$ cat config.mk
export PLATFORM = ihp-sg13g2
export DESIGN_NAME = wb_grf_stage
export DESIGN_NICKNAME = d
export VERILOG_FILES = /design/src/rtl/mips_defs.sv /design/src/rtl/grf_core.sv /design/src/rtl/wb_grf_stage.sv
export SDC_FILE = /design/constraint.sdc
export NUM_CORES = 2
export LEC_CHECK = 0
export ABC_AREA = 1
export BUFFER_PORTS_ARGS = -buffer_cell sg13g2_buf_4
export CORE_UTILIZATION = 55
export DETAILED_ROUTE_END_ITERATION = 7
export HOLD_SLACK_MARGIN = 0.06
export PLACE_DENSITY_LB_ADDON = 0.12
export SETUP_SLACK_MARGIN = 0.1
export SYNTH_ARGS = -nofsm -noshare
export SYNTH_HDL_FRONTEND = slang
export SYNTH_HIERARCHICAL = 1
export SYNTH_SLANG_ARGS = --single-unit
export TNS_END_PERCENT = 10
$ cat constraint.sdc
create_clock -name clk -period 2.1 [get_ports clk]
set_input_delay 0 -clock clk [delete_from_list [all_inputs] [get_ports clk]]
set_output_delay 0 -clock clk [all_outputs]
set_load 0.05 [all_outputs]
$ cat src/rtl/mips_defs.sv
// Shared MIPS opcode/funct encodings and reset constants used by the write-back stage.
// Also decodes an instruction into the write-back source it selects.
package mips_defs;

  localparam logic [5:0] OP_SPECIAL = 6'h00;
  localparam logic [5:0] OP_JAL     = 6'h03;
  localparam logic [5:0] OP_LB      = 6'h20;
  localparam logic [5:0] OP_LH      = 6'h21;
  localparam logic [5:0] OP_LW      = 6'h23;
  localparam logic [5:0] OP_LBU     = 6'h24;
  localparam logic [5:0] OP_LHU     = 6'h25;
  localparam logic [5:0] FN_JALR    = 6'h09;

  localparam logic [31:0] PC_RESET    = 32'h0000_3000;
  localparam logic [31:0] LINK_OFFSET = 32'd8;

  typedef enum logic [2:0] {
    WB_ALU,
    WB_WORD,
    WB_BYTE_S,
    WB_BYTE_U,
    WB_HALF_S,
    WB_HALF_U,
    WB_LINK
  } wb_sel_t;

  function automatic wb_sel_t decode_wb_sel(input logic [5:0] op, input logic [5:0] funct);
    wb_sel_t sel;
    sel = WB_ALU;
    case (op)
      OP_LW:      sel = WB_WORD;
      OP_LB:      sel = WB_BYTE_S;
      OP_LBU:     sel = WB_BYTE_U;
      OP_LH:      sel = WB_HALF_S;
      OP_LHU:     sel = WB_HALF_U;
      OP_JAL:     sel = WB_LINK;
      OP_SPECIAL: sel = (funct == FN_JALR) ? WB_LINK : WB_ALU;
      default:    sel = WB_ALU;
    endcase
    return sel;
  endfunction

endpackage

$ cat src/rtl/grf_core.sv
// General register file: async-low cleared array, one write port, two read ports
// with optional same-cycle bypass; register 0 is never written and always reads zero.
module grf_core
  import mips_defs::*;
#(
  parameter int DATA_W = 32,
  parameter int NREG   = 32,
  parameter bit BYPASS = 1'b1
) (
  input  logic              clk,
  input  logic              reset,
  input  logic              we,
  input  logic [4:0]        wa,
  input  logic [DATA_W-1:0] wd,
  input  logic [4:0]        ra1,
  input  logic [4:0]        ra2,
  output logic [DATA_W-1:0] rd1,
  output logic [DATA_W-1:0] rd2
);

  logic [DATA_W-1:0] regs [NREG];
  logic              wr_en;

  assign wr_en = we && (wa != 5'd0);

  always_ff @(posedge clk or negedge reset) begin
    if (!reset) begin
      for (int i = 0; i < NREG; i++) begin
        regs[i] <= '0;
      end
    end else if (wr_en) begin
      regs[wa] <= wd;
    end
  end

  // Each port is bypassed independently, so both may hit the write at once.
  always_comb begin
    rd1 = regs[ra1];
    if (ra1 == 5'd0) begin
      rd1 = '0;
    end else if (BYPASS && wr_en && (ra1 == wa)) begin
      rd1 = wd;
    end
  end

  always_comb begin
    rd2 = regs[ra2];
    if (ra2 == 5'd0) begin
      rd2 = '0;
    end else if (BYPASS && wr_en && (ra2 == wa)) begin
      rd2 = wd;
    end
  end

endmodule

$ cat src/rtl/wb_grf_stage.sv
// Write-back stage: load extension, write-back select, the GRF, and a registered commit record.
// No valid/ready handshake: the stage never back-pressures; the MEM/WB register controls flow.
module wb_grf_stage
  import mips_defs::*;
#(
  parameter int DATA_W = 32,
  parameter int NREG   = 32,
  parameter bit BYPASS = 1'b1
) (
  input  logic              clk,
  input  logic              reset,
  input  logic [DATA_W-1:0] pc_Wb,
  input  logic [31:0]       instr_Wb,
  input  logic [DATA_W-1:0] dmRd_Wb,
  input  logic [DATA_W-1:0] aluAns_Wb,
  input  logic [4:0]        grfWa_Wb,
  input  logic              ifWrGrf_Wb,
  input  logic [4:0]        grfRa1_D,
  input  logic [4:0]        grfRa2_D,
  output logic [DATA_W-1:0] grfRd1_D,
  output logic [DATA_W-1:0] grfRd2_D,
  output logic [DATA_W-1:0] grfWd_Wb,
  output logic              cmtValid,
  output logic [DATA_W-1:0] cmtPc,
  output logic [4:0]        cmtAddr,
  output logic [DATA_W-1:0] cmtData
);

  logic [5:0]  op;
  logic [5:0]  funct;
  logic [1:0]  off;
  wb_sel_t     wb_sel;
  logic [7:0]  ld_byte;
  logic [15:0] ld_half;
  logic        we;
  logic        unused_instr_bits;

  assign op     = instr_Wb[31:26];
  assign funct  = instr_Wb[5:0];
  assign off    = aluAns_Wb[1:0];
  assign wb_sel = decode_wb_sel(op, funct);
  assign we     = ifWrGrf_Wb && (grfWa_Wb != 5'd0);

  // Register fields and immediate do not influence write-back.
  assign unused_instr_bits = ^instr_Wb[25:6];

  // Little-endian lanes; misaligned word/half offsets are simply ignored.
  always_comb begin
    ld_byte = dmRd_Wb[7:0];
    case (off)
      2'd0: ld_byte = dmRd_Wb[7:0];
      2'd1: ld_byte = dmRd_Wb[15:8];
      2'd2: ld_byte = dmRd_Wb[23:16];
      2'd3: ld_byte = dmRd_Wb[31:24];
      default: ld_byte = dmRd_Wb[7:0];
    endcase
    ld_half = off[1] ? dmRd_Wb[31:16] : dmRd_Wb[15:0];
  end

  always_comb begin
    grfWd_Wb = aluAns_Wb;
    case (wb_sel)
      WB_WORD:   grfWd_Wb = dmRd_Wb;
      WB_BYTE_S: grfWd_Wb = {{24{ld_byte[7]}}, ld_byte};
      WB_BYTE_U: grfWd_Wb = {24'd0, ld_byte};
      WB_HALF_S: grfWd_Wb = {{16{ld_half[15]}}, ld_half};
      WB_HALF_U: grfWd_Wb = {16'd0, ld_half};
      WB_LINK:   grfWd_Wb = pc_Wb + LINK_OFFSET;
      default:   grfWd_Wb = aluAns_Wb;
    endcase
  end

  grf_core #(
    .DATA_W (DATA_W),
    .NREG   (NREG),
    .BYPASS (BYPASS)
  ) u_grf (
    .clk   (clk),
    .reset (reset),
    .we    (ifWrGrf_Wb),
    .wa    (grfWa_Wb),
    .wd    (grfWd_Wb),
    .ra1   (grfRa1_D),
    .ra2   (grfRa2_D),
    .rd1   (grfRd1_D),
    .rd2   (grfRd2_D)
  );

  // Payload fields hold their last committed write while cmtValid is low.
  always_ff @(posedge clk or negedge reset) begin
    if (!reset) begin
      cmtValid <= 1'b0;
      cmtPc    <= PC_RESET;
      cmtAddr  <= 5'd0;
      cmtData  <= '0;
    end else begin
      cmtValid <= we;
      if (we) begin
        cmtPc   <= pc_Wb;
        cmtAddr <= grfWa_Wb;
        cmtData <= grfWd_Wb;
      end
    end
  end

endmodule

# == Yosys cells after proc, flatten, opt, wreduce, memory -nomap -nowiden ==
# Cells that the tools add are included.
# classes
reduce_logical,9
order_cmp,4
n_mux,18
bitwise,3
eq_ne,18
add_sub_neg,1
# op_table
op,count
1024-bit bitwise mux,1
32-bit binary-select mux with 5-bit select,2
32-bit 2-to-1 mux,9
32-bit case mux with 6 select lines,1
32-bit demux with 5-bit select,1
32-bit by 4-bit adder with 32-bit output (second input constant),1
8-bit case mux with 4 select lines,1
6-bit equality test (second input constant),5
3-bit case mux with 7 select lines,1
6-bit >= comparator (second input constant),3
5-bit NOT with 6-bit output,3
16-bit 2-to-1 mux,1
5-bit equality test,2
5-bit logical NOT,2
3-bit equality test (second input constant),3
3-bit by 2-bit equality test with 1-bit output (second input constant),2
6-bit by 2-bit equality test with 1-bit output (second input constant),1
6-bit by 4-bit equality test with 1-bit output (second input constant),1
6-bit logical NOT,1
6-bit by 1-bit < comparator with 1-bit output (second input constant),1
5-bit nonzero test,1
2-bit equality test (second input constant),2
1-bit logical AND,4
3-bit by 1-bit equality test with 1-bit output (second input constant),1
other kinds (3),3
# totals
input_bits,146
wordCells,89
register_bits,1094
out_inout_bits,166

# == Longest topological paths before layout ==
# depth
word_depth,7
ltp_mapped,18
mapped_depth_nobuf,16

# == Hierarchy ==
# The synthesis kept the hierarchy.
# by_module_without_submodules
mod,cells_each,seq_area_each_um2,area_each_um2,instances
grf_core,8540,48596.9,116250.1,1
wb_grf_stage,484,3429.2,7280.5,1

# == Worst setup path after synthesis ==
# No wires, ideal clock.
# synth_path
path_kind,in2reg
from,input pc_Wb[4]
to,register u_grf/regs[122] (netlist name)
t_arrival_ns,2.359
cell_stages,16
t_required_ns,1.974
setup_time_ns,0.126
slack_ns,-0.385
cell_sequence,nand2_2 nor3_2 nand4_1 nor3_2 nand4_1 nor3_2 nand4_1 nor3_2 nand4_1 nor2_2 inv_1 nand3_1 nand3_1 inv_1 buf_1 o21ai_1
# synth_via
elab_chain_cells,3
# synth_rtl
item,line,source
from (decl),wb_grf_stage.sv:12,"input logic [DATA_W-1:0] pc_Wb,"
32-bit by 4-bit adder with 32-bit output,wb_grf_stage.sv:68,WB_LINK: grfWd_Wb = pc_Wb + LINK_OFFSET;
32-bit case mux with 6 select lines,wb_grf_stage.sv:62,case (wb_sel)
net grfWd_Wb[26],wb_grf_stage.sv:22,"output logic [DATA_W-1:0] grfWd_Wb,"
1024-bit bitwise mux,grf_core.sv:32,regs[wa] <= wd;
"to (signal, indexed assignment)",grf_core.sv:32,
to (decl),grf_core.sv:21,logic [DATA_W-1:0] regs [NREG];
# The timed path passes the listed nets, and every way through them passes these cells.
# A chain may end at the register's enable or synchronous reset.

# == Worst setup path after layout ==
# layout_path
from,input pc_Wb[4]
to,output grfRd1_D[6]
# layout_via
elab_chain_cells,4
# layout_rtl
item,line,source
32-bit by 4-bit adder with 32-bit output,wb_grf_stage.sv:68,
32-bit case mux with 6 select lines,wb_grf_stage.sv:62,
32-bit 2-to-1 mux,grf_core.sv:41,end else if (BYPASS && wr_en && (ra1 == wa)) begin
32-bit 2-to-1 mux,grf_core.sv:39,if (ra1 == 5'd0) begin
to (decl),wb_grf_stage.sv:20,"output logic [DATA_W-1:0] grfRd1_D,"
# No other way between the ends.

==> flow_summary.yaml <==
cells_and_area:
  syn_to_final_growth_pct: 13.4
  postLayoutCoreUtil_pct: 62.7
  drive_gt1_share_pct: 10.6
  stdcell_count: 10400
  nNetsFinal: 10600
route:
  routedWlPerCell_um: 35.3
  route.detailed.drc: 0
  vias: 70200
  wirelength_mm: 368
  drtIter0Drc: 6004
  drt_pass1_iterations: 5
  avgViaCountPerCell: 6.72
  ant_nets: 0
min_path:
  hold_start: "grfWa_Wb[1]"
  hold_path_class: "in2reg"
sta:
  fin_hold_ws_ns: 0.163
  fin_crit_sh_pct: 124
  slew_violations: 0
  fin_skew_ns: 0
  setup_viol: 322
  final_hold_viol_count: 0
  layout_min_cycle_time_ns: 2.60
  drv_fanout: 1
  fin_tns_setup_ns: -37.16
  worst_slack_ns: -0.505
  tightest_slew_ns: 0.607
  rsz0062_at_grt: "yes"
  relSlewSlack_pct: 75.8
  fmax_mhz: 384
die:
  row_count: 125
  tapCellCount: 0
  core_sq_mm: 0.224
  die_h_um: 509
  start_util_pct: 55.2
  ios: 312
  die_area_sq_mm: 0.259
  fp.dieW_um: 509
clock_network:
  cts_sinks: 1062
  clk_path_buf_depth: 4
  clk_pin_slew_ns: 0.02
  clock_latency_ns: 0.41
  ctsRootBufferMaster: "buf_16"
  cts_buffers: 182
  htree_levels: 5
  cts_tree: "done"
critical_path:
  critPathMostFrequentCell: "buf_1"
  path_delay_family: "buffers and inverters"
  path_class: "in2out"
  reg2reg_from: "cmtPc[12]"
  arrival_ns: 2.60
  cp-end-kind: "primary output"
  cp_max_fo: 5
  path_buf_inv: 25
  start_kind: "input pin"
  worst_path_largest_cell_delay_ns: 0.16
  cpMaxStageDelayCell: "o21ai_1"
  crit_start: "pc_Wb[4]"
  cp.required_ns: 2.10
synthesis:
  yosys_warnings: 4
  netlist_area_sq_mm: 0.124
  syn_avg_cell_area_sq_um: 13.7
  syn_inst: 9024
  synthDominantCellAreaShare_pct: 42.1
  synth-seq-area-share_pct: 42.1
  synth_area_leaders: "dfrbpq_1, nand2_1, o21ai_1"
  synth_area_leader_cell: "dfrbpq_1"
  synth.distinct_cells: 33
  ys_ff_latch: 1062
  syn-num-nets: 9170
grt:
  grt_overflow: 0
  gr-usage-all-layers_pct: 17.7
  grt_pass1_vias: 64900
  antenna_found_initial: 3
  grt_max_degree: 17
  grt_pass1_wl_mm: 522
outcome:
  violations: "max-fanout violations, negative setup slack"
  status: "finished with violations"
place:
  post-place-ws_ns: -0.416
  io_buffers: 291
  dp_hpwl_mm: 281
  dp.cells: 10100
  gp_congestion: 0.625
power_and_ir_drop:
  powerDensity_mw_per_mm2: 453
  vdd_drop_max_mv: 19.8
  p_leak_nw: 6130
run:
  maxCapViolations: 0
synth_stat cells:
library cell and count:
buf_1 135, inv_8 3, a221oi_1 14, a21o_1 3
nand2b_1 224, inv_2 11, and2_1 1, o21ai_1 1468
a22oi_1 26, inv_4 9, nand2_2 17, inv_1 768
xor2_1 4, or2_1 1, nor2b_2 4, buf_2 67
xnor2_1 5, nand3b_1 14, mux2_1 39, nor3_2 14
nand4_1 15, nor2_2 30, buf_16 26, buf_8 346
nor3_1 28, a21oi_1 517, buf_4 213, nand3_1 810
inv_16 1, nor2b_1 16, nand2_1 2808, nor2_1 325
dfrbpq_1 1062
placed cells by master (no fill, tap or decap), types with 3 or more instances in the layout:
cell type and instances:
inv_4 14, nand4_1 15, nand3_1 810, dlygate4sd3_1 95, nand2_1 2770, o21ai_1 1468, nor2b_1 16, inv_16 3
inv_1 753, a22oi_1 26, buf_1 1166, xnor2_1 5, nand2b_1 224, nor3_2 15, buf_2 253, nor3_1 27
a21oi_2 18, buf_16 207, nor2b_2 4, inv_8 6, xor2_1 4, dfrbpq_1 1062, a221oi_1 14, nor2_1 319
nor2_2 36, inv_2 17, nand2_2 55, buf_8 156, nand3b_1 14, mux2_1 39, buf_4 327, dlygate4sd1_1 4
a21oi_1 499
through the flow:
step                instance area [sq um]  total power [mW]
floorplan                          124000              40.0
global placement                   127000              43.0
detailed placement                 127000              43.2
CTS                                138000              62.9
global route                       140000              65.4
finish                             140000              63.5
path summary, 6_finish.rpt:
path	end	slack (ns)	cells after the start
min in group asynchronous	cmtPc[28]	0.41	4
setup reg to reg	cmtPc[12]	1.27	3
setup / recovery	grfRd1_D[6]	-0.50	31
hold reg to reg	u_grf/regs[236]	0.29	2
max in group asynchronous	u_grf/regs[394]	0.98	7
hold / removal	u_grf/regs[732]	0.16	5
tightest hold or removal path, delay by kind of cell:
family | cells | cell delay (ns)
AOI/OAI and AO/OA | 1 | 0.06
buffers and inverters | 2 | 0.23
and+or+nand+nor | 2 | 0.25
what timing repair did:
action	4_1_cts	5_1_grt
gates resized for setup	76	273
hold endpoints to repair	126	5
pin swaps	36	105
setup buffers	50	30
hold buffers	101	5
setup endpoints to repair	32	498
sequential cells by signal (all words and copies together), names as in the netlist:
signal	count
cmtAddr	5
cmtData	32
cmtValid	1
u_grf/regs	992
cmtPc	32
logic make-up after synthesis:
group,Yosys count,share of synthesized area [%]
AO/OA/AOI/OAI,2028,15.0
XOR/XNOR,9,0.106
buffers and inverters,1579,14.9
flip-flops,1062,42.1
multiplexers,39,0.573
AND/OR/NAND/NOR,4307,27.3
cell type report:
class	count	area, sq um
Sequential cell	1062	52000
Fill cell	11900	83500
Clock inverter	1	7.26
Clock buffer	187	8480
Timing Repair Buffer	2023	21700
Antenna cell	1	5.44
Multi-Input combinational cell	6383	53300
Inverter	792	4580
power breakdown:
part           switching (mW)  internal, mW  total [mW]
clock                    6.64          13.0        19.6
combinational            6.12          3.90        10.0
sequential               1.62          32.3        33.9
routing by layer:
layer / GRT usage (%) / routed length (um) / vias up / part of all wire, %
Metal3: 29.2 / 168000 / 4220 / 46
Metal2: 40.8 / 164000 / 33100 / 45
Metal1: - / - / 32700 / -
Metal4: 1.80 / 35100 / 111 / 9.5
Metal5: 0.0984 / 1360 / - / 0.37
Power figures use the tool's default switching activity.
